This design was run with modified .lib files in place of the original ASAP7 PDK's. Gate delays, capacitances and power were changed (see the excerpt below), so these are not the results of the original ASAP7. The PDK's .lef, .gds and wire RC files are unchanged.

File: src/rtl/conv_window_scanner.sv
// conv_window_scanner: address/sequence controller for KxK sliding-window
// filtering. Walks every full window of an IMG_W x IMG_H image in raster
// order, emits K*K tap reads per window, waits RD_LAT cycles for the
// accumulator, then emits one output-pixel write.
module conv_window_scanner #(
  parameter int IMG_W  = 300,
  parameter int IMG_H  = 200,
  parameter int K      = 3,
  parameter int STRIDE = 1,
  parameter int RD_LAT = 1,
  parameter int ROW_W  = 8,
  parameter int COL_W  = 9,
  localparam int TAP_W = (K > 1) ? $clog2(K) : 1
) (
  input  logic             clk,
  input  logic             reset,
  input  logic             start,
  input  logic             stall,
  output logic             rd_valid,
  output logic [ROW_W-1:0] rd_row,
  output logic [COL_W-1:0] rd_col,
  output logic [TAP_W-1:0] tap_row,
  output logic [TAP_W-1:0] tap_col,
  output logic             rd_first,
  output logic             rd_last,
  output logic             wr_en,
  output logic [ROW_W-1:0] wr_row,
  output logic [COL_W-1:0] wr_col,
  output logic             busy,
  output logic             done
);

  localparam int OUT_W = (IMG_W - K) / STRIDE + 1;
  localparam int OUT_H = (IMG_H - K) / STRIDE + 1;
  localparam int LAT_W = (RD_LAT > 0) ? $clog2(RD_LAT + 1) : 1;

  typedef enum logic [2:0] {
    S_IDLE,
    S_FETCH,
    S_DRAIN,
    S_WRITE,
    S_DONE
  } state_t;

  state_t             state, state_n;
  logic [ROW_W-1:0]   out_row, out_row_n;
  logic [COL_W-1:0]   out_col, out_col_n;
  logic [TAP_W-1:0]   tr, tr_n;
  logic [TAP_W-1:0]   tc, tc_n;
  logic [LAT_W-1:0]   lat_cnt, lat_cnt_n;

  logic               tap_last;
  logic               win_last;

  // Next-state outputs, registered below so every output comes from a flop.
  logic               rd_valid_n, rd_first_n, rd_last_n, wr_en_n, busy_n, done_n;
  logic [ROW_W-1:0]   rd_row_n, wr_row_n;
  logic [COL_W-1:0]   rd_col_n, wr_col_n;
  logic [TAP_W-1:0]   tap_row_n, tap_col_n;

  // Next-state and counter update; everything holds while stalled.
  always_comb begin
    state_n   = state;
    out_row_n = out_row;
    out_col_n = out_col;
    tr_n      = tr;
    tc_n      = tc;
    lat_cnt_n = lat_cnt;
    tap_last  = (tr == TAP_W'(K - 1)) && (tc == TAP_W'(K - 1));
    win_last  = (out_row == ROW_W'(OUT_H - 1)) && (out_col == COL_W'(OUT_W - 1));
    case (state)
      S_IDLE, S_DONE: begin
        if (start) begin
          state_n   = S_FETCH;
          out_row_n = '0;
          out_col_n = '0;
          tr_n      = '0;
          tc_n      = '0;
          lat_cnt_n = '0;
        end
      end
      S_FETCH: begin
        if (!stall) begin
          if (tap_last) begin
            if (RD_LAT == 0) begin
              state_n = S_WRITE;
            end else begin
              state_n   = S_DRAIN;
              lat_cnt_n = LAT_W'(RD_LAT);
            end
          end else if (tc == TAP_W'(K - 1)) begin
            tc_n = '0;
            tr_n = tr + TAP_W'(1);
          end else begin
            tc_n = tc + TAP_W'(1);
          end
        end
      end
      S_DRAIN: begin
        if (!stall) begin
          if (lat_cnt == LAT_W'(1)) begin
            state_n = S_WRITE;
          end else begin
            lat_cnt_n = lat_cnt - LAT_W'(1);
          end
        end
      end
      S_WRITE: begin
        if (!stall) begin
          if (win_last) begin
            state_n   = S_DONE;
            out_row_n = '0;
            out_col_n = '0;
            tr_n      = '0;
            tc_n      = '0;
            lat_cnt_n = '0;
          end else begin
            state_n = S_FETCH;
            tr_n    = '0;
            tc_n    = '0;
            if (out_col == COL_W'(OUT_W - 1)) begin
              out_col_n = '0;
              out_row_n = out_row + ROW_W'(1);
            end else begin
              out_col_n = out_col + COL_W'(1);
            end
          end
        end
      end
      default: state_n = S_IDLE;
    endcase
  end

  // Output values implied by the next state, so the registered outputs
  // line up with the state they describe.
  always_comb begin
    rd_valid_n = (state_n == S_FETCH);
    wr_en_n    = (state_n == S_WRITE);
    busy_n     = (state_n == S_FETCH) || (state_n == S_DRAIN) || (state_n == S_WRITE);
    done_n     = (state_n == S_DONE);
    rd_row_n   = '0;
    rd_col_n   = '0;
    tap_row_n  = '0;
    tap_col_n  = '0;
    rd_first_n = 1'b0;
    rd_last_n  = 1'b0;
    wr_row_n   = '0;
    wr_col_n   = '0;
    if (state_n == S_FETCH) begin
      rd_row_n   = ROW_W'(32'(out_row_n) * STRIDE + 32'(tr_n));
      rd_col_n   = COL_W'(32'(out_col_n) * STRIDE + 32'(tc_n));
      tap_row_n  = tr_n;
      tap_col_n  = tc_n;
      rd_first_n = (tr_n == '0) && (tc_n == '0);
      rd_last_n  = (tr_n == TAP_W'(K - 1)) && (tc_n == TAP_W'(K - 1));
    end
    if (state_n == S_WRITE) begin
      wr_row_n = out_row_n;
      wr_col_n = out_col_n;
    end
  end

  // State, counters and output registers with synchronous reset.
  always_ff @(posedge clk) begin
    if (reset) begin
      state    <= S_IDLE;
      out_row  <= '0;
      out_col  <= '0;
      tr       <= '0;
      tc       <= '0;
      lat_cnt  <= '0;
      rd_valid <= 1'b0;
      rd_row   <= '0;
      rd_col   <= '0;
      tap_row  <= '0;
      tap_col  <= '0;
      rd_first <= 1'b0;
      rd_last  <= 1'b0;
      wr_en    <= 1'b0;
      wr_row   <= '0;
      wr_col   <= '0;
      busy     <= 1'b0;
      done     <= 1'b0;
    end else begin
      state    <= state_n;
      out_row  <= out_row_n;
      out_col  <= out_col_n;
      tr       <= tr_n;
      tc       <= tc_n;
      lat_cnt  <= lat_cnt_n;
      rd_valid <= rd_valid_n;
      rd_row   <= rd_row_n;
      rd_col   <= rd_col_n;
      tap_row  <= tap_row_n;
      tap_col  <= tap_col_n;
      rd_first <= rd_first_n;
      rd_last  <= rd_last_n;
      wr_en    <= wr_en_n;
      wr_row   <= wr_row_n;
      wr_col   <= wr_col_n;
      busy     <= busy_n;
      done     <= done_n;
    end
  end

endmodule

File: config.mk
export PLATFORM = asap7
export DESIGN_NAME = conv_window_scanner
export DESIGN_NICKNAME = d
export VERILOG_FILES = /design/src/rtl/conv_window_scanner.sv
export SDC_FILE = /design/constraint.sdc
export NUM_CORES = 1
export LEC_CHECK = 0
export BC_NLDM_LIB_FILES = /design/modified/asap7sc7p5t_AO_RVT_FF_nldm_211120.lib /design/modified/asap7sc7p5t_INVBUF_RVT_FF_nldm_220122.lib /design/modified/asap7sc7p5t_OA_RVT_FF_nldm_211120.lib /design/modified/asap7sc7p5t_SIMPLE_RVT_FF_nldm_211120.lib /design/modified/asap7sc7p5t_SEQ_RVT_FF_nldm_220123.lib
export BUFFER_PORTS_ARGS = -buffer_cell BUFx2_ASAP7_75t_R
export CORE_MARGIN = 1
export CORE_UTILIZATION = 30
export CORNER = BC
export CTS_BUF_LIST = BUFx8_ASAP7_75t_R
export CTS_CLUSTER_SIZE = 8
export DETAILED_ROUTE_END_ITERATION = 12
export PLACE_DENSITY_LB_ADDON = 0.2
export REMOVE_ABC_BUFFERS = 1
export SETUP_SLACK_MARGIN = 30.0
export SLEW_MARGIN = 30
export SYNTH_ARGS = -nofsm -noshare
export SYNTH_HDL_FRONTEND = slang
export SYNTH_SLANG_ARGS = --single-unit
File: constraint.sdc
# times in ps, capacitances in fF
create_clock -name clk -period 420 [get_ports clk]
set_input_delay 63 -clock clk [delete_from_list [all_inputs] [get_ports clk]]
set_output_delay 63 -clock clk [all_outputs]
set_load 10 [all_outputs]
File: asap7_excerpts/config.mk
# Excerpt of asap7/config.mk
# The design's config.mk overrides what is set with ?=.
export DONT_USE_CELLS          = *x1p*_ASAP7* *xp*_ASAP7*
export DONT_USE_CELLS          += SDF* ICG*
export IO_PLACER_H             ?= M4
export IO_PLACER_V             ?= M5
export PLACE_DENSITY ?= 0.60
export MIN_ROUTING_LAYER       ?= M2
export MIN_CLK_ROUTING_LAYER   ?= M4
export MAX_ROUTING_LAYER       ?= M7
File: asap7_excerpts/tech.lef
# Excerpt of asap7/lef/asap7_tech_1x_201209.lef
LAYER M1
  TYPE ROUTING ;
  DIRECTION VERTICAL ;
  PITCH 0.036 ;
  WIDTH 0.018 ;
END M1
LAYER M2
  TYPE ROUTING ;
  DIRECTION HORIZONTAL ;
  WIDTH 0.018 ;
  PITCH 0.045 0.036 ;
END M2
LAYER M3
  TYPE ROUTING ;
  DIRECTION VERTICAL ;
  PITCH 0.036 ;
  WIDTH 0.018 ;
END M3
LAYER M4
  TYPE ROUTING ;
  DIRECTION HORIZONTAL ;
  PITCH 0.048 ;
  WIDTH 0.024 ;
END M4
LAYER M5
  TYPE ROUTING ;
  DIRECTION VERTICAL ;
  PITCH 0.048 ;
  WIDTH 0.024 ;
END M5
LAYER M6
  TYPE ROUTING ;
  DIRECTION HORIZONTAL ;
  PITCH 0.064 ;
  WIDTH 0.032 ;
END M6
LAYER M7
  TYPE ROUTING ;
  DIRECTION VERTICAL ;
  PITCH 0.064 ;
  WIDTH 0.032 ;
  TYPE ROUTING ;
  DIRECTION VERTICAL ;
END M7
# Excerpt of asap7/lef/asap7sc7p5t_28_R_1x_220121a.lef
SITE asap7sc7p5t
  CLASS CORE ;
  SIZE 0.054 BY 0.270 ;
END asap7sc7p5t
File: asap7_excerpts/setRC.tcl
# Excerpt of asap7/setRC.tcl
# Resistance in kohm and capacitance in fF, per um of wire. Final timing uses extracted values instead.
set_layer_rc -layer M2 -resistance 4.62311E-02 -capacitance 1.84542E-01
set_layer_rc -layer M3 -resistance 3.63251E-02 -capacitance 1.53955E-01
set_layer_rc -layer M4 -resistance 2.03083E-02 -capacitance 1.89434E-01
set_layer_rc -layer M5 -resistance 1.93005E-02 -capacitance 1.71593E-01
set_layer_rc -layer M6 -resistance 1.18619E-02 -capacitance 1.76146E-01
set_layer_rc -layer M7 -resistance 1.25311E-02 -capacitance 1.47030E-01
set_wire_rc -signal -resistance 3.23151E-02 -capacitance 1.73323E-01
set_wire_rc -clock -resistance 5.13971E-02 -capacitance 1.44549E-01
File: asap7_excerpts/modified/cells.lib
/* Modified .lib (not the original ASAP7 values) */
/* Excerpt of the modified library that the flow read. It holds, for a selection of cell families,
   the type with the most total area after synthesis (run 1). Some cells of the worst setup path
   after synthesis (run 1) are included. Delay tables are given for some arcs of that path, cut to
   the rows and columns near its slews and loads. Where several tables fit an arc's edges, the
   slowest sets its delay; tables that set no delay on this path are left out. Further tables are
   examples, with their first few index points only. All files have the units and conditions of the
   first. Everything else is left out. */
/* /design/modified/asap7sc7p5t_AO_RVT_FF_nldm_211120.lib (modified) */
library (asap7sc7p5t_AO_RVT_FF_nldm_211120) {
  delay_model : table_lookup;
  capacitive_load_unit (1,ff);
  leakage_power_unit : "1pW";
  time_unit : "1ps";
  voltage_unit : "1V";
  nom_voltage : 0.77;
  lu_table_template (delay_template_7x7_x1) {
    variable_1 : input_net_transition;
    variable_2 : total_output_net_capacitance;
  }
  cell (AO21x1_ASAP7_75t_R) {
    area : 0.08748;
    leakage_power () {
      value : 84.4756;
    }
    pin (Y) {
      direction : output;
      function : "(A1 * A2) + (B)";
      timing () {
        related_pin : "A1";
        timing_sense : positive_unate;
        timing_type : combinational;
        cell_rise (delay_template_7x7_x1) {
          index_1 ("5, 10, 20");
          index_2 ("0.72, 1.44");
          values ( \
            "13.413, 15.8874", \
            "14.3681, 16.8465", \
            "15.9493, 18.4731" \
          );
        }
      }
    }
    pin (A1) {
      direction : input;
      capacitance : 0.483606;
      rise_capacitance : 0.483606;
      fall_capacitance : 0.477046;
    }
    pin (A2) {
      direction : input;
      capacitance : 0.494655;
      rise_capacitance : 0.494655;
      fall_capacitance : 0.494521;
    }
    pin (B) {
      direction : input;
      capacitance : 0.494881;
      rise_capacitance : 0.488918;
      fall_capacitance : 0.494881;
    }
  }
}
/* /design/modified/asap7sc7p5t_INVBUF_RVT_FF_nldm_220122.lib (modified) */
library (asap7sc7p5t_INVBUF_RVT_FF_nldm_211120) {
  lu_table_template (delay_template_7x7_x1) {
    variable_1 : input_net_transition;
    variable_2 : total_output_net_capacitance;
  }
  power_lut_template (power_template_7x7_x1) {
    variable_1 : input_transition_time;
    variable_2 : total_output_net_capacitance;
  }
  cell (BUFx2_ASAP7_75t_R) {
    area : 0.0729;
    leakage_power () {
      value : 108.723;
    }
    pin (Y) {
      direction : output;
      function : "A";
      timing () {
        related_pin : "A";
        timing_sense : positive_unate;
        timing_type : combinational;
        cell_rise (delay_template_7x7_x1) {
          index_1 ("5, 10, 20");
          index_2 ("1.44, 2.88");
          values ( \
            "9.49642, 11.2079", \
            "10.6375, 12.3446", \
            "12.6597, 14.3561" \
          );
        }
      }
    }
    pin (A) {
      direction : input;
      capacitance : 0.455863;
      rise_capacitance : 0.455863;
      fall_capacitance : 0.455598;
    }
  }
  cell (INVx1_ASAP7_75t_R) {
    area : 0.04374;
    leakage_power () {
      value : 31.6377;
    }
    pin (Y) {
      direction : output;
      function : "!A";
      internal_power () {
        related_pin : "A";
        rise_power (power_template_7x7_x1) {
          index_1 ("5, 10, 20");
          index_2 ("0.72, 1.44, 2.88");
          values ( \
            "0.112402, 0.115764, 0.118522", \
            "0.108224, 0.110247, 0.112295", \
            "0.109683, 0.110474, 0.111133" \
          );
        }
      }
    }
    pin (A) {
      direction : input;
      capacitance : 0.731576;
      rise_capacitance : 0.731535;
      fall_capacitance : 0.731576;
    }
  }
  cell (INVx2_ASAP7_75t_R) {
    area : 0.05832;
    pin (Y) {
      direction : output;
      function : "!A";
      timing () {
        related_pin : "A";
        timing_sense : negative_unate;
        timing_type : combinational;
        cell_fall (delay_template_7x7_x1) {
          index_1 ("40, 80");
          index_2 ("1.44, 2.88");
          values ( \
            "10.6719, 15.2796", \
            "13.1856, 19.2985" \
          );
        }
      }
    }
    pin (A) {
      direction : input;
      capacitance : 1.41288;
      rise_capacitance : 1.41185;
      fall_capacitance : 1.41288;
    }
  }
}
/* /design/modified/asap7sc7p5t_OA_RVT_FF_nldm_211120.lib (modified) */
library (asap7sc7p5t_OA_RVT_FF_nldm_211120) {
  lu_table_template (delay_template_7x7_x1) {
    variable_1 : input_net_transition;
    variable_2 : total_output_net_capacitance;
  }
  cell (OA21x2_ASAP7_75t_R) {
    area : 0.10206;
    pin (Y) {
      direction : output;
      function : "(A1 * B) + (A2 * B)";
      timing () {
        related_pin : "A2";
        timing_sense : positive_unate;
        timing_type : combinational;
        cell_rise (delay_template_7x7_x1) {
          index_1 ("5, 10");
          index_2 ("1.44, 2.88, 5.76");
          values ( \
            "18.105, 21.1269, 26.3284", \
            "19.7452, 22.7666, 27.9623" \
          );
        }
      }
    }
    pin (A1) {
      direction : input;
      capacitance : 0.463768;
      rise_capacitance : 0.45759;
      fall_capacitance : 0.463768;
    }
    pin (A2) {
      direction : input;
      capacitance : 0.486368;
      rise_capacitance : 0.486368;
      fall_capacitance : 0.486316;
    }
    pin (B) {
      direction : input;
      capacitance : 0.477241;
      rise_capacitance : 0.477241;
      fall_capacitance : 0.471939;
    }
  }
  cell (OAI21x1_ASAP7_75t_R) {
    area : 0.11664;
    leakage_power () {
      value : 137.362;
    }
    pin (Y) {
      direction : output;
      function : "(!A1 * !A2) + (!B)";
    }
    pin (A1) {
      direction : input;
      capacitance : 0.929407;
      rise_capacitance : 0.929407;
      fall_capacitance : 0.91869;
    }
    pin (A2) {
      direction : input;
      capacitance : 0.80919;
      rise_capacitance : 0.808207;
      fall_capacitance : 0.80919;
    }
    pin (B) {
      direction : input;
      capacitance : 1.03417;
      rise_capacitance : 1.0337;
      fall_capacitance : 1.03417;
    }
  }
}
/* /design/modified/asap7sc7p5t_SIMPLE_RVT_FF_nldm_211120.lib (modified) */
library (asap7sc7p5t_SIMPLE_RVT_FF_nldm_250407) {
  lu_table_template (delay_template_7x7) {
    variable_1 : input_net_transition;
    variable_2 : total_output_net_capacitance;
  }
  power_lut_template (power_template_7x7) {
    variable_1 : input_transition_time;
    variable_2 : total_output_net_capacitance;
  }
  cell (AND2x2_ASAP7_75t_R) {
    area : 0.08748;
    cell_leakage_power : 83.1644;
    leakage_power () {
      value : 83.1644;
    }
    pin (Y) {
      direction : output;
      function : "(A * B)";
      timing () {
        related_pin : "B";
        timing_sense : positive_unate;
        timing_type : combinational;
        cell_rise (delay_template_7x7) {
          index_1 ("5, 10, 20");
          index_2 ("1.44, 2.88, 5.76");
          values ( \
            "15.1347, 17.7466, 22.2374", \
            "16.6477, 19.2482, 23.753", \
            "19.421, 22.0201, 26.5462" \
          );
        }
      }
    }
    pin (A) {
      direction : input;
      capacitance : 0.497664;
      rise_capacitance : 0.497664;
      fall_capacitance : 0.487728;
    }
    pin (B) {
      direction : input;
      capacitance : 0.50777;
      rise_capacitance : 0.507002;
      fall_capacitance : 0.50777;
    }
  }
  cell (FAx1_ASAP7_75t_R) {
    area : 0.20412;
    cell_leakage_power : 148.339;
    leakage_power () {
      value : 148.339;
    }
    pin (CON) {
      direction : output;
      function : "(!A * !B) + (!A * !CI) + (!B * !CI)";
      timing () {
        related_pin : "A";
        timing_sense : negative_unate;
        timing_type : combinational;
        when : "(B * !CI)";
        cell_rise (delay_template_7x7) {
          index_1 ("10, 20");
          index_2 ("1.44, 2.88, 5.76");
          values ( \
            "25.3348, 35.2333, 54.8855", \
            "28.6047, 38.5282, 58.2281" \
          );
        }
      }
    }
    pin (SN) {
      direction : output;
      function : "(A * B * !CI) + (A * !B * CI) + (!A * B * CI) + (!A * !B * !CI)";
    }
    pin (A) {
      direction : input;
      capacitance : 2.32934;
      rise_capacitance : 2.32934;
      fall_capacitance : 2.3272;
    }
    pin (B) {
      direction : input;
      capacitance : 2.55586;
      rise_capacitance : 2.55213;
      fall_capacitance : 2.55586;
    }
    pin (CI) {
      direction : input;
      capacitance : 1.88247;
      rise_capacitance : 1.87991;
      fall_capacitance : 1.88247;
    }
  }
  cell (NAND2x1_ASAP7_75t_R) {
    area : 0.08748;
    cell_leakage_power : 73.753;
    leakage_power () {
      value : 73.753;
    }
    pin (Y) {
      direction : output;
      function : "(!A) + (!B)";
      timing () {
        related_pin : "B";
        timing_sense : negative_unate;
        timing_type : combinational;
        cell_rise (delay_template_7x7) {
          index_1 ("5, 10, 20, 40");
          index_2 ("1.44, 2.88, 5.76");
          values ( \
            "7.1484, 10.5584, 17.1678", \
            "8.5281, 11.9456, 18.6014", \
            "11.0424, 14.8477, 21.5158", \
            "14.6114, 19.6071, 27.4224" \
          );
        }
      }
    }
    pin (A) {
      direction : input;
      capacitance : 1.07898;
      rise_capacitance : 1.07898;
      fall_capacitance : 1.04531;
    }
    pin (B) {
      direction : input;
      capacitance : 1.08055;
      rise_capacitance : 1.07894;
      fall_capacitance : 1.08055;
    }
  }
  cell (NOR2x1_ASAP7_75t_R) {
    area : 0.08748;
    cell_leakage_power : 66.5157;
    leakage_power () {
      value : 66.5157;
    }
    pin (Y) {
      direction : output;
      function : "(!A * !B)";
      timing () {
        related_pin : "A";
        timing_sense : negative_unate;
        timing_type : combinational;
        cell_fall (delay_template_7x7) {
          index_1 ("40, 80");
          index_2 ("2.88, 5.76");
          values ( \
            "19.0065, 26.0717", \
            "24.7927, 34.0622" \
          );
        }
      }
      internal_power () {
        related_pin : "B";
        rise_power (power_template_7x7) {
          index_1 ("5, 10");
          index_2 ("0.72, 1.44, 2.88");
          values ( \
            "0.396288, 0.405447, 0.412812", \
            "0.386106, 0.393701, 0.40371" \
          );
        }
      }
    }
    pin (A) {
      direction : input;
      capacitance : 0.827974;
      rise_capacitance : 0.80009;
      fall_capacitance : 0.827974;
    }
    pin (B) {
      direction : input;
      capacitance : 0.839184;
      rise_capacitance : 0.839184;
      fall_capacitance : 0.837695;
    }
  }
  cell (OR3x1_ASAP7_75t_R) {
    area : 0.08748;
    cell_leakage_power : 107.754;
    leakage_power () {
      value : 107.754;
    }
    pin (Y) {
      direction : output;
      function : "(A) + (B) + (C)";
    }
    pin (A) {
      direction : input;
      capacitance : 0.614473;
      rise_capacitance : 0.614473;
      fall_capacitance : 0.613319;
    }
    pin (B) {
      direction : input;
      capacitance : 0.576396;
      rise_capacitance : 0.565372;
      fall_capacitance : 0.576396;
    }
    pin (C) {
      direction : input;
      capacitance : 0.607492;
      rise_capacitance : 0.595173;
      fall_capacitance : 0.607492;
    }
  }
  cell (OR4x1_ASAP7_75t_R) {
    area : 0.10206;
    pin (Y) {
      direction : output;
      function : "(A) + (B) + (C) + (D)";
      timing () {
        related_pin : "B";
        timing_sense : positive_unate;
        timing_type : combinational;
        cell_fall (delay_template_7x7) {
          index_1 ("20, 40");
          index_2 ("1.44, 2.88");
          values ( \
            "39.4937, 45.7489", \
            "44.7625, 51.1124" \
          );
        }
      }
    }
    pin (A) {
      direction : input;
      capacitance : 0.617514;
      rise_capacitance : 0.617514;
      fall_capacitance : 0.616057;
    }
    pin (B) {
      direction : input;
      capacitance : 0.576826;
      rise_capacitance : 0.566015;
      fall_capacitance : 0.576826;
    }
    pin (C) {
      direction : input;
      capacitance : 0.575594;
      rise_capacitance : 0.563686;
      fall_capacitance : 0.575594;
    }
    pin (D) {
      direction : input;
      capacitance : 0.592616;
      rise_capacitance : 0.57967;
      fall_capacitance : 0.592616;
    }
  }
  cell (XOR2x2_ASAP7_75t_R) {
    area : 0.16038;
    cell_leakage_power : 165.606;
    leakage_power () {
      value : 165.606;
    }
    pin (Y) {
      direction : output;
      function : "(A * !B) + (!A * B)";
      timing () {
        related_pin : "B";
        timing_sense : non_unate;
        timing_type : combinational;
        cell_rise (delay_template_7x7) {
          index_1 ("10, 20, 40, 80");
          index_2 ("1.44, 2.88");
          values ( \
            "31.7401, 35.0222", \
            "35.4404, 38.7196", \
            "40.9764, 44.241", \
            "49.0464, 52.3154" \
          );
        }
      }
    }
    pin (A) {
      direction : input;
      capacitance : 1.04562;
      rise_capacitance : 0.964655;
      fall_capacitance : 1.04562;
    }
    pin (B) {
      direction : input;
      capacitance : 1.13583;
      rise_capacitance : 1.13583;
      fall_capacitance : 1.12896;
    }
  }
}
/* /design/modified/asap7sc7p5t_SEQ_RVT_FF_nldm_220123.lib (modified) */
library (asap7sc7p5t_SEQ_RVT_FF_nldm_220123) {
  lu_table_template (delay_template_7x7) {
    variable_1 : input_net_transition;
    variable_2 : total_output_net_capacitance;
  }
  power_lut_template (passive_power_template_7x1) {
    variable_1 : input_transition_time;
  }
  cell (DFFHQNx1_ASAP7_75t_R) {
    area : 0.2916;
    leakage_power () {
      value : 146.177;
    }
    pin (QN) {
      direction : output;
      function : "IQN";
      timing () {
        related_pin : "CLK";
        timing_sense : non_unate;
        timing_type : rising_edge;
        cell_rise (delay_template_7x7) {
          index_1 ("5, 10");
          index_2 ("1.44, 2.88, 5.76");
          values ( \
            "47.8412, 54.8674, 66.6279", \
            "49.8189, 56.8531, 68.64" \
          );
        }
      }
    }
    pin (CLK) {
      direction : input;
      capacitance : 0.396728;
      rise_capacitance : 0.393261;
      fall_capacitance : 0.396728;
      internal_power () {
        when : "(!D * !QN)";
        fall_power (passive_power_template_7x1) {
          index_1 ("5, 10");
          values ( \
            "0.562052, 0.557515" \
          );
        }
      }
    }
    pin (D) {
      direction : input;
      capacitance : 0.472226;
      rise_capacitance : 0.472226;
      fall_capacitance : 0.470635;
    }
    ff (IQN,IQNN) {
      clocked_on : "CLK";
      next_state : "!D";
    }
  }
}
The following results are with the modified .lib, not the original.
---- Word level (Yosys, flattened, before mapping) ----
Index checks and enable logic that the tools add are counted.
cells by class
  reduce and logical (&&, ||, !) cells .... 14
  add/subtract/negate cells ............... 7
  muxes and demuxes ....................... 38
  equal/unequal tests ..................... 20
  bitwise operators ....................... 2
operators with widths
  cell                   count
  $mux W9                4
  $mux W8                4
  $mux W3                7
  $mux W2                10
  $pmux W9 S2            1
  $pmux W8 S2            1
  $eq A3 B2 Y1 const B   4
  $ne A2 B2 Y1 const B   6
  $pmux W2 S3            2
  $pmux W3 S4            1
  $add A9 B1 Y9 const B  1
  $add A9 B2 Y9          1
  $eq A9 B9 Y1 const B   1
  $add A8 B1 Y8 const B  1
  $add A8 B2 Y8          1
  $eq A2 B2 Y1 const B   4
  $eq A8 B8 Y1 const B   1
  $mux W1                7
  $reduce_and A7 Y1      1
  $eq A3 B1 Y1 const B   2
  $eq A3 B3 Y1 const B   2
  $reduce_or A2 Y1       3
  $add A2 B1 Y2 const B  2
  $logic_and A1 B1 Y1    4
  7 further kinds        10
storage, ports and cells
  bits of input ports ..................... 4
  register bits ........................... 69
  word-level logic and storage cells ...... 99
  output and inout port bits .............. 44

---- Logic depth before layout (Yosys ltp) ----
Gate-level depths: netlist (run 1).
  depth in word-level cells ............... 8
  mapped depth ............................ 14
  gate-level depth less buffers ........... 13

---- Worst setup path after synthesis (run 1) ----
OpenSTA, ideal clock, no wires.
  path kind ............................... register to register
  start ................................... register out_col[6]
  end ..................................... register rd_col[7]
  setup slack ............................. 27.0 ps
  data arrival time ....................... 373.6 ps
  clock period less this slack ............ 393.0 ps
  path buffers ............................ 0
  library setup time ...................... 19.3 ps
  data required time ...................... 400.7 ps
  cell stages (with the launch flop) ...... 14
  cells stage by stage .................... DFFHQNx1 > INVx2 > OR4x2 > OR4x1 > NAND2x1 > OA21x2 > OA21x2 > INVx1 > FAx1 > NOR2x1 > AND4x1 > NAND2x1 > XOR2x2 > AND2x2
between the ends
  elaborated cells between the ends (all ways) .. 15
  those cells by class .................... add/sub (2); eq/ne (2); mux (8); bitwise (1); reduce/logical (2)
RTL lines
  what                                            RTL line  text
  start: declaration                              47        logic [COL_W-1:0] out_col, out_col_n;
  start signal: assignment                        187       out_col <= out_col_n;
  $eq A9 B9 Y1 (*)                                70, 121
  $mux W9 or $logic_and A1 B1 Y1 (tied branches)  121, 70
  $mux W9 (*)                                     110       if (win_last) begin
  $mux W9 (*)                                     109       if (!stall) begin
  $pmux W9 S2 (*)                                 71        case (state)
  via out_col_n[1]                                47
  $add A9 B2 Y9 (*)                               151       rd_col_n = COL_W'(32'(out_col_n) * STRIDE + 32'(tc_n));
  end signal: assignment                          193       rd_col <= rd_col_n;
  end: declaration                                21        output logic [COL_W-1:0] rd_col,
The timed path passes the listed nets; every way through them passes the cells marked *.
A chain may end at the register's enable or synchronous reset.

---- Final worst setup path (run 1) ----
  start ................................... register out_col[7]
  end ..................................... register rd_col[7]
The elaborated chain is that of the path after synthesis.

---- Use of the excerpt's cells after synthesis (run 1) ----
instances and area
  cell                           count  area (sq um)
  DFFHQNx1                       68     19.829
  NOR2x1                         41     3.587
  INVx1                          76     3.324
  AND2x2                         29     2.537
  AO21x1                         24     2.100
  OR3x1                          23     2.012
  BUFx2                          18     1.312
  OAI21x1                        10     1.166
  OA21x2                         11     1.123
  NAND2x1                        12     1.050
  OR4x1                          10     1.021
  XOR2x2                         6      0.962
  FAx1                           2      0.408
  INVx2                          1      0.058
  types not in the excerpt (19)  61     7.086
  total                          392    47.575

---- Worst setup path after synthesis (run 1), arc by arc ----
OpenSTA, ideal clock, no wires.
launch
  path kind ............................... register to register
  clock arrival at the launching flip-flop .. 0.0 ps
arc by arc
  cell      pins     edge in and out  input slew (ps)  output load (fF)  arc delay (ps)
  DFFHQNx1  CLK->QN  rise->rise       0.0              3.90              57.0
  INVx2     A->Y     rise->fall       40.7             1.05              9.5
  OR4x2     B->Y     fall->fall       12.4             4.61              50.2
  OR4x1     B->Y     fall->fall       27.2             2.59              46.4
  NAND2x1   B->Y     fall->rise       26.0             3.41              17.6
  OA21x2    A1->Y    rise->rise       22.7             0.49              22.6
  OA21x2    A2->Y    rise->rise       7.4              2.37              20.9
  INVx1     A->Y     rise->fall       14.1             2.33              13.5
  FAx1      A->CON   fall->rise       17.6             1.76              30.0
  NOR2x1    A->Y     rise->fall       49.2             3.08              20.9
  AND4x1    D->Y     fall->fall       24.5             2.46              23.1
  NAND2x1   B->Y     fall->rise       15.3             3.08              13.9
  XOR2x2    B->Y     rise->rise       21.4             0.51              33.7
  AND2x2    B->Y     rise->rise       8.2              0.47              14.3
at the end point
  data arrival time ....................... 373.6 ps
  data required time ...................... 400.7 ps
  setup slack ............................. 27.0 ps

The following results are with the modified .lib, not the original.
==> results of run 1 <==
cells by family after synthesis:
kind of cell | after synthesis
adder cells (fa/ha/maj) | 2
flip-flops | 68
AO/OA/AOI/OAI | 62
buffers and inverters | 98
XOR/XNOR | 10
AND/OR/NAND/NOR | 152
state kept, by name, indices dropped and copies added, names as in the netlist, 8 cells and up:
signal,count
wr_row,8
wr_col,9
rd_row,8
out_row,8
rd_col,9
out_col,9
through the flow:
stage | total power [mW] | cells | worst slack, ps | area [sq um] | utilization (%)
floorplan | 0.2169 | 371 | 8.280 | 45.94 | -
global placement | 0.2257 | 522 | 22.64 | 53.10 | 34.13
detailed placement | 0.2258 | 522 | 18.62 | 53.10 | 34.13
CTS | 0.4049 | 541 | 33.80 | 55.37 | 35.59
global route | 0.4129 | 543 | 30.26 | 55.55 | 35.70
finish | 0.3999 | 543 | 38.31 | 55.55 | 35.70
synthesized netlist by cell type, drive strengths merged (2+ instances only):
master | number | area share, %
AND2 | 29 | 5.3
AND3 | 14 | 2.6
AND4 | 6 | 1.3
AND5 | 3 | 0.74
AO21 | 24 | 4.4
AOI21 | 5 | 1.2
BUF | 21 | 3.4
DFFHQN | 68 | 42
FA | 2 | 0.86
INV | 77 | 7.1
NAND2 | 12 | 2.2
NOR2 | 41 | 7.5
NOR3 | 3 | 1.0
OA21 | 11 | 2.4
OA211 | 5 | 1.2
OA22 | 2 | 0.61
OAI21 | 10 | 2.5
OR2 | 5 | 0.92
OR3 | 23 | 4.2
OR4 | 11 | 2.4
OR5 | 4 | 0.98
XNOR2 | 4 | 1.3
XOR2 | 6 | 2.0
power by group through the flow:
stage | Combinational (mW) | Sequential (mW) | Clock, mW
final | 0.0282 | 0.193 | 0.179
after detailed placement | 0.0286 | 0.197 | 0
after CTS | 0.0287 | 0.193 | 0.183
after floorplan | 0.0193 | 0.198 | 0
after global placement | 0.0285 | 0.197 | 0
after global routing | 0.0299 | 0.193 | 0.190
how the worst min path moves through the flow:
stage                     slack [ps]  cells past startpoint       to
final                             49                      1  lat_cnt
after global routing              51                      1  lat_cnt
after CTS                         49                      1  lat_cnt
after detailed placement          48                      1  lat_cnt
after global placement            47                      1  lat_cnt
after floorplan                   45                      1  lat_cnt
layout make-up:
class	instances	area (sq um)	share of cell area [%]
Tap cell	92	2.683	4.829
Sequential cell	68	19.83	35.70
Clock inverter	7	0.4374	0.7874
Inverter	77	3.383	6.089
Timing Repair Buffer	64	4.913	8.845
Multi-Input combinational cell	226	22.73	40.92
Clock buffer	9	1.575	2.835
metal layers:
metal | global-route usage, % | share of wire, % | vias up
M7 | 0 | 0 | -
M6 | 0 | 0 | 0
M3 | 10.89 | 48 | 119
M2 | 11.59 | 42 | 1695
M5 | 2.650 | 4.6 | 0
M1 | - | - | 1356
M4 | 1.757 | 5.6 | 45
repair_timing:
item	4_1_cts	5_1_grt
endpoints found under the setup margin	1	1
pin swaps	2	2
setup buffers	3	2
worst reg2reg max path: stages, from the launching register on:
cell	delay [ps]
DFFHQNx1	51
INVx1	11
OR4x2	43
OR4x1	44
NAND2x1	21
OA21x2	26
OA21x2	22
INVx1	13
FAx1	30
NOR2x1	20
AND4x1	24
NAND2x1	15
XOR2x2	35
AND2x2	14
==> impl_metrics.json, run 1 <==
{
  "status": "completed",
  "cp.depth": 13,
  "ant_nets": 0,
  "yosys.area_share.simple_pct": 29.54,
  "hold_class": "reg -> reg",
  "place_hpwl_microns": 681.2,
  "synth_area_sq_um": 47.58,
  "drt_iter0_markers": 41,
  "crit_arrival_ps": 397,
  "synth.avg_cell_area_sq_um": 0.1214,
  "p_sw_share_pct": 25.04,
  "routabilityCongestion": 0.5572,
  "cp_cell_sequence": "INVx1, OR4x2, OR4x1, NAND2x1, OA21x2, OA21x2, INVx1, FAx1, NOR2x1, AND4x1, NAND2x1, XOR2x2, AND2x2",
  "seqPwrFrac_pct": 48.3,
  "synth_comb_area_leader": "simple AND/OR/NAND/NOR gates",
  "hold_start": "lat_cnt",
  "finalSetupTns_ps": 0,
  "crit_family": "simple AND/OR/NAND/NOR gates",
  "io_buffers": 47,
  "netSwitchingPower_mw": 0.1001,
  "clk_latency_ps": 28,
  "max_slew.worst_pin.slew_ps": 66.49,
  "cp-start-kind": "flip-flop",
  "die_h_microns": 14.59,
  "ys_ff_latch": 68,
  "synth-compound-area-share_pct": 14.01,
  "clkTransAtPathRegs_ps": 9,
  "synthFlopType": "DFFHQNx1",
  "p_comb_share_pct": 7.0,
  "ioPinCount": 48,
  "critical_path_buf_inv_count": 2,
  "finalHoldViolations": 0,
  "area_growth_pct": 16.76,
  "crit_path_end_kind": "flip-flop",
  "die_area_sq_um": 212.9,
  "r2r_start": "out_col[7]",
  "peakVddDrop_v": 0.001611,
  "cts-hold-fix-buffers": 0,
  "period_needed_ps": 381.7,
  "clock_sinks": 68,
  "synth-adder-area-share_pct": 0.8581,
  "antenna_cells": 0,
  "wl_m4_microns": 51,
  "cts-root-buf": "BUFx8",
  "worst-setup-path-type": "reg -> reg",
  "num-nets-final": 452,
  "maxCapViolCount": 0,
  "synthDistinctLibCells": 33,
  "vias": 3215,
  "cts_tree": "done",
  "max_slew_margin_pct": 79.22,
  "rsz0062_at_grt": "false",
  "wl_m2_microns": 382,
  "grt_pass1_wl_microns": 1452,
  "cp.required_ps": 435,
  "p_int_mw": 0.2997,
  "drive_gt1_share_pct": 32.15,
  "crit_end": "rd_col[7]",
  "timing.rr.end": "rd_col[7]",
  "die_w_microns": 14.59,
  "drc_errors": 0,
  "m3_wirelength_microns": 432,
  "power_density_nw_per_um2": 7199,
  "initial_core_util_pct": 30.58,
  "slew_viol_final": 0,
  "syn_inst": 392,
  "max_freq_ghz": 2.620,
  "rows": 46,
  "setup_violations": 0,
  "ys_async_sr_fraction_pct": 0,
  "clockBufferDepth": 2,
  "htreeDepth": 3,
  "final_cell_mix": "INVx1, DFFHQNx1, BUFx2, NOR2x1, AND2x2",
  "viasPerCell": 5.921,
  "crit_fanout": 7,
  "worst-r2r-cell-count": 13,
  "cts_buffers": 9,
  "rrSetupSlack_ps": 38,
  "coreArea_sq_um": 155.6,
  "holdWs_ps": 48.70,
  "crit_path_start": "out_col[7]",
  "post_cts_resized": 0,
  "fin_skew_ps": 1.867,
  "grtUsageTotal_pct": 5.501,
  "clkPwrFrac_pct": 44.7,
  "overflow": 0,
  "finalCritPeriodShare_pct": 90.88,
  "layout_commonest_cell": "INVx1",
  "grt_pass1_vias": 3146,
  "routedWlPerCell_microns": 1.674,
  "ys_seq_area_share_pct": 41.68,
  "synth.yosys.warnings": 1,
  "fill_cells": 836,
  "leakage_nw": 39.35,
  "grt_max_degree": 18,
  "wl_microns": 909,
  "cp_slowest_cell": "DFFHQNx1",
  "first_pass_iters": 3,
  "slowest_delay_ps": 51,
  "synth_xor_xnor_area_share_pct": 3.371
}
Power figures use the tool's default switching activity.
==> inputs of run 2 (changes only) <==
- CAP_MARGIN: unset -> 20
- CTS_BUF_LIST: BUFx8_ASAP7_75t_R -> BUFx4_ASAP7_75t_R
The following results are with the modified .lib, not the original.
==> impl_metrics.json, run 2 (synthesis results as in run 1) <==
{
  "top_layer": "M5",
  "wl_m2_microns": 379,
  "clockBufferDepth": 2,
  "coreArea_sq_um": 155.6,
  "routabilityCongestion": 0.5572,
  "max_slew_margin_pct": 79.06,
  "area_growth_pct": 15.38,
  "hold_class": "in -> reg",
  "grt_pass1_vias": 3146,
  "vias": 3243,
  "wl_microns": 910,
  "slowest_delay_ps": 53,
  "holdWs_ps": 46.58,
  "cts_tree": "done",
  "wl_m4_microns": 54,
  "drt_iter0_markers": 53,
  "maxCapViolCount": 0,
  "antenna_cells": 0,
  "crit_fanout": 7,
  "grtUsageTotal_pct": 5.514,
  "crit_arrival_ps": 402,
  "rows": 46,
  "max_freq_ghz": 2.643,
  "clock_sinks": 68,
  "first_pass_iters": 4,
  "p_sw_share_pct": 27.76,
  "seqPwrFrac_pct": 54.5,
  "fill_cells": 842,
  "top_regs": "out_col: 9 flops, rd_col: 9 flops, wr_col: 9 flops",
  "drc_errors": 0,
  "cts-root-buf": "BUFx4",
  "p_comb_share_pct": 8.0,
  "grt_max_degree": 18,
  "io_buffers": 47,
  "peakVddDrop_v": 0.001249,
  "fin_skew_ps": 2.372,
  "max_slew.worst_pin.slew_ps": 67.00,
  "die_area_sq_um": 212.9,
  "period_needed_ps": 378.4,
  "cp.required_ps": 444,
  "grt_pass1_wl_microns": 1450,
  "finalSetupTns_ps": 0,
  "finalHoldViolations": 0,
  "initial_core_util_pct": 30.58,
  "m3_wirelength_microns": 434,
  "setup_violations": 0,
  "worst-setup-path-type": "reg -> reg",
  "clkPwrFrac_pct": 37.5,
  "slew_viol_final": 0,
  "netSwitchingPower_mw": 0.09759,
  "ioPinCount": 48,
  "final_cell_mix": "INVx1, DFFHQNx1, BUFx2, NOR2x1, AND2x2",
  "place_hpwl_microns": 681.2,
  "htreeDepth": 3,
  "finalCritPeriodShare_pct": 90.09,
  "cp_slowest_cell": "DFFHQNx1",
  "ant_nets": 0,
  "layout_commonest_cell": "INVx1",
  "power_density_nw_per_um2": 6405,
  "p_int_mw": 0.2540,
  "cts_buffers": 9,
  "crit_path_end_kind": "flip-flop",
  "viasPerCell": 5.972,
  "clk_latency_ps": 33,
  "die_w_microns": 14.59,
  "rsz0062_at_grt": "false",
  "overflow": 0,
  "leakage_nw": 38.50,
  "num-nets-final": 452,
  "routedWlPerCell_microns": 1.676,
  "die_h_microns": 14.59,
  "finalCoreUtilization_pct": 35.28,
  "cp-start-kind": "flip-flop",
  "cp_cell_sequence": "INVx1, OR4x2, OR4x1, NAND2x1, OA21x2, OA21x2, INVx1, FAx1, NOR2x1, AND4x1, NAND2x1, XOR2x2, AND2x2",
  "status": "completed",
  "clkTransAtPathRegs_ps": 12,
  "drive_gt1_share_pct": 32.15
}
[run 2: cell types whose count changed in the layout (fill, tap and decap cells not counted)]
cell   change
BUFx8      -9
BUFx4      +9
[run 2: final cells by class]
class	count	area [sq um]	area share, %
clock buffer	9	0.9185	1.673
multi-input combinational	226	22.73	41.41
timing repair buffer	64	4.913	8.951
clock inverter	7	0.4374	0.7968
inverter	77	3.383	6.162
tap	92	2.683	4.887
sequential	68	19.83	36.12
[run 2: layer usage]
| layer | up-vias | global-route usage (%) |
|---|---|---|
| M1 | 1356 | - |
| M2 | 1719 | 11.57 |
| M3 | 124 | 10.88 |
| M4 | 44 | 2.038 |
| M5 | 0 | 2.475 |
| M6 | 0 | 0 |
| M7 | - | 0 |
[run 2: final timing paths]
path                            cells after the start       start  slack [ps]        end
worst max-delay path                               13  out_col[7]          42  rd_col[7]
worst min-delay path                                2       reset          47    lat_cnt
worst max register to register                     13  out_col[7]          42  rd_col[7]
worst min register to register                      1     lat_cnt          49    lat_cnt
[run 2: metrics by stage]
stage          instance area [sq um]  instances  power, mW  worst slack [ps]
6_report                       54.89        543     0.3516             41.61
5_1_grt                        54.89        543     0.3637             31.05
4_1_cts                        54.72        541     0.3565             35.54
3_5_place_dp                   53.10        522     0.2258             18.62
3_3_place_gp                   53.10        522     0.2257             22.64
2_1_floorplan                  45.94        371     0.2169             8.280
[run 2: worst max-delay path, delay by kind of cell (launching register included)]
family                     cells  cell delay, ps
AOI/OAI and AO/OA              2              46
xor gates and xnor gates       1              34
adders and majority gates      1              30
buffers and inverters          2              23
DFF                            1              53
and+or+nand+nor                7             180
[run 2: what timing repair did]
item | 4_1_cts | 5_1_grt
resized for setup | 0 | 0
endpoints found under the setup margin | 1 | 1
pin swaps | 2 | 2
hold buffers | 0 | 0
setup buffers | 3 | 2
[run 2: power groups by stage]
stage	logic, mW	clock network [mW]	registers (mW)
final	0.0282	0.132	0.192
after CTS	0.0287	0.136	0.192
after global routing	0.0299	0.142	0.191
after global placement	0.0285	0	0.197
after floorplan	0.0193	0	0.198
after detailed placement	0.0286	0	0.197
==> inputs of run 3 (changes only) <==
- ABC_AREA: unset -> 1
The following results are with the modified .lib, not the original.
==> impl_metrics.json, run 3 <==
{
  "coreArea_sq_um": 190.4,
  "worst-setup-path-type": "reg -> reg",
  "clockBufferDepth": 2,
  "overflow": 0,
  "holdWs_ps": 57.05,
  "multi_input_area_sq_um": 31.19,
  "maxCapViolCount": 0,
  "finalSetupTns_ps": 0,
  "die_h_microns": 15.85,
  "synth_top_cell_area_share_pct": 34.44,
  "ys_seq_area_share_pct": 34.44,
  "die_w_microns": 15.85,
  "yosys-top-cells-area": "DFFHQNx1, NOR2x1, INVx1",
  "antenna_cells": 0,
  "postCtsSetupRepairBufs": 0,
  "synthDistinctLibCells": 30,
  "first_pass_iters": 3,
  "synth_commonest_cells": "NOR2x1, INVx1, DFFHQNx1, NAND2x1, NOR2x2",
  "worst-r2r-cell-count": 18,
  "hold_path_depth": 2,
  "crit_fanout": 6,
  "peakVddDrop_v": 0.001290,
  "synth-compound-area-share_pct": 8.433,
  "synthDominantAreaCellType": "DFFHQNx1",
  "routedWlPerCell_microns": 1.617,
  "seq_area_sq_um": 19.83,
  "cts_buffers": 9,
  "synth.most_common_cell": "NOR2x1",
  "initial_core_util_pct": 30.25,
  "routabilityCongestion": 0.5276,
  "setup_violations": 0,
  "grt_pass1_vias": 3413,
  "fin_area_sq_um": 63.69,
  "leakage_nw": 39.28,
  "ant_nets": 0,
  "ys_async_sr_fraction_pct": 0,
  "layout_commonest_cell": "NOR2x1",
  "place_hpwl_microns": 782.9,
  "synth.avg_cell_area_sq_um": 0.1197,
  "yosys.area_share.simple_pct": 44.47,
  "cts_tree": "done",
  "htreeDepth": 3,
  "vias": 3431,
  "status": "completed",
  "synth_area_sq_um": 57.58,
  "drc_errors": 0,
  "wl_microns": 1014,
  "hold_class": "in -> reg",
  "finalCritPeriodShare_pct": 83.25,
  "top_regs": "out_col: 9 flops, rd_col: 9 flops, wr_col: 9 flops",
  "fill_cells": 944,
  "ys_ff_latch": 68,
  "rows": 51,
  "drt_iter0_markers": 46,
  "grtUsageTotal_pct": 5.284,
  "slew_viol_final": 0,
  "power_mw": 0.3548,
  "cp.required_ps": 442,
  "max_slew_margin_pct": 75.87,
  "synthFlopType": "DFFHQNx1",
  "rsz0062_at_grt": "false",
  "num-nets-final": 526,
  "finalCoreUtilization_pct": 33.46,
  "synth_xor_xnor_area_share_pct": 0.5571,
  "ioPinCount": 48,
  "io_buffers": 47,
  "power_density_nw_per_um2": 5571,
  "synth.yosys.warnings": 1,
  "clkTransAtPathRegs_ps": 11,
  "crit_path_end_kind": "flip-flop",
  "finalHoldViolations": 0,
  "cp-start-kind": "flip-flop",
  "area_growth_pct": 10.61,
  "period_needed_ps": 349.6,
  "cts-hold-fix-buffers": 0,
  "clock_sinks": 68,
  "syn_inst": 481,
  "drive_gt1_share_pct": 22.67,
  "grt_max_degree": 25,
  "viasPerCell": 5.472,
  "max_freq_ghz": 2.860,
  "clk_latency_ps": 33,
  "synth-adder-area-share_pct": 0.7090,
  "synth_comb_area_leader": "simple AND/OR/NAND/NOR gates",
  "final_cell_mix": "NOR2x1, INVx1, DFFHQNx1, BUFx2, NAND2x1",
  "cts-root-buf": "BUFx4",
  "die_area_sq_um": 251.3,
  "max_slew.worst_pin.slew_ps": 77.22,
  "grt_pass1_wl_microns": 1637,
  "fin_skew_ps": 2.150,
  "post_dp_cell_area_sq_um": 62.33,
  "crit_arrival_ps": 372,
  "post_cts_resized": 0
}
==> run 3: cell types whose count changed after synthesis, moves of 7 or more <==
cell,delta
NAND2x1,+34
NOR2x2,+25
OR3x1,-23
AO21x1,-14
OR4x1,-10
AOI21x1,+8
NOR3x1,+20
NOR2x1,+64
OA21x2,-7
INVx1,+21
NAND3x1,+8
AND2x2,-19
==> run 3: stage by stage <==
step	instances	setup WS, ps
final	627	70.37
after detailed placement	611	64.62
after CTS	627	71.50
after global routing	627	55.49
after floorplan	462	71.18
after global placement	611	68.31
==> run 3: logic make-up (layout without fill, tap and decap cells) <==
kind of cell | count (synthesis) | after routing
buf+inv | 124 | 168
fa+ha+maj | 2 | 2
compound gates | 44 | 44
flops | 68 | 68
simple gates | 241 | 241
xor+xnor | 2 | 2
==> run 3: worst max-delay path: stages, from the launching register on <==
cell and delay (ps):
DFFHQNx1 69, INVx6 16, NOR2x2 13, NAND2x1 17
NOR2x1 20, NAND2x1 10, AO21x1 29, INVx1 13
NAND2x1 10, INVx1 12, FAx1 30, INVx1 14
OAI21x1 15, NOR2x2 14, NAND2x2 11, NOR3x1 13
NAND2x1 10, NOR2x1 10, NOR3x2 8
==> run 3: final cells by class <==
type	instances	area share [%]
sequential	68	31.14
inverter	105	7.715
clock buffer	10	1.603
multi-input combinational	289	48.97
tap	102	4.670
clock inverter	6	0.5266
timing repair buffer	47	5.380
==> run 3: worst paths after layout <==
path                              start          to  slack (ps)
worst min register to register  lat_cnt     lat_cnt          57
worst min-delay path              reset  out_row[0]          57
worst max-delay path               done   rd_col[8]          70
worst max register to register     done   rd_col[8]          70
==> run 3: report_power, final <==
| group | leakage [nW] | internal (mW) | switching [mW] |
|---|---|---|---|
| Combinational | 27.3 | 0.00724 | 0.0232 |
| Clock | 1.13 | 0.0584 | 0.0738 |
| Sequential | 10.9 | 0.191 | 0.00146 |
| Total | 39.3 | 0.256 | 0.0984 |
==> run 3: layer usage <==
layer | vias to the layer above | global-route usage [%] | routed length, microns
M5 | 0 | 1.801 | 34
M6 | 0 | 0 | 0
M4 | 36 | 1.988 | 55
M2 | 1802 | 11.24 | 432
M3 | 99 | 10.71 | 490
M1 | 1494 | - | -
M7 | - | 0 | 0
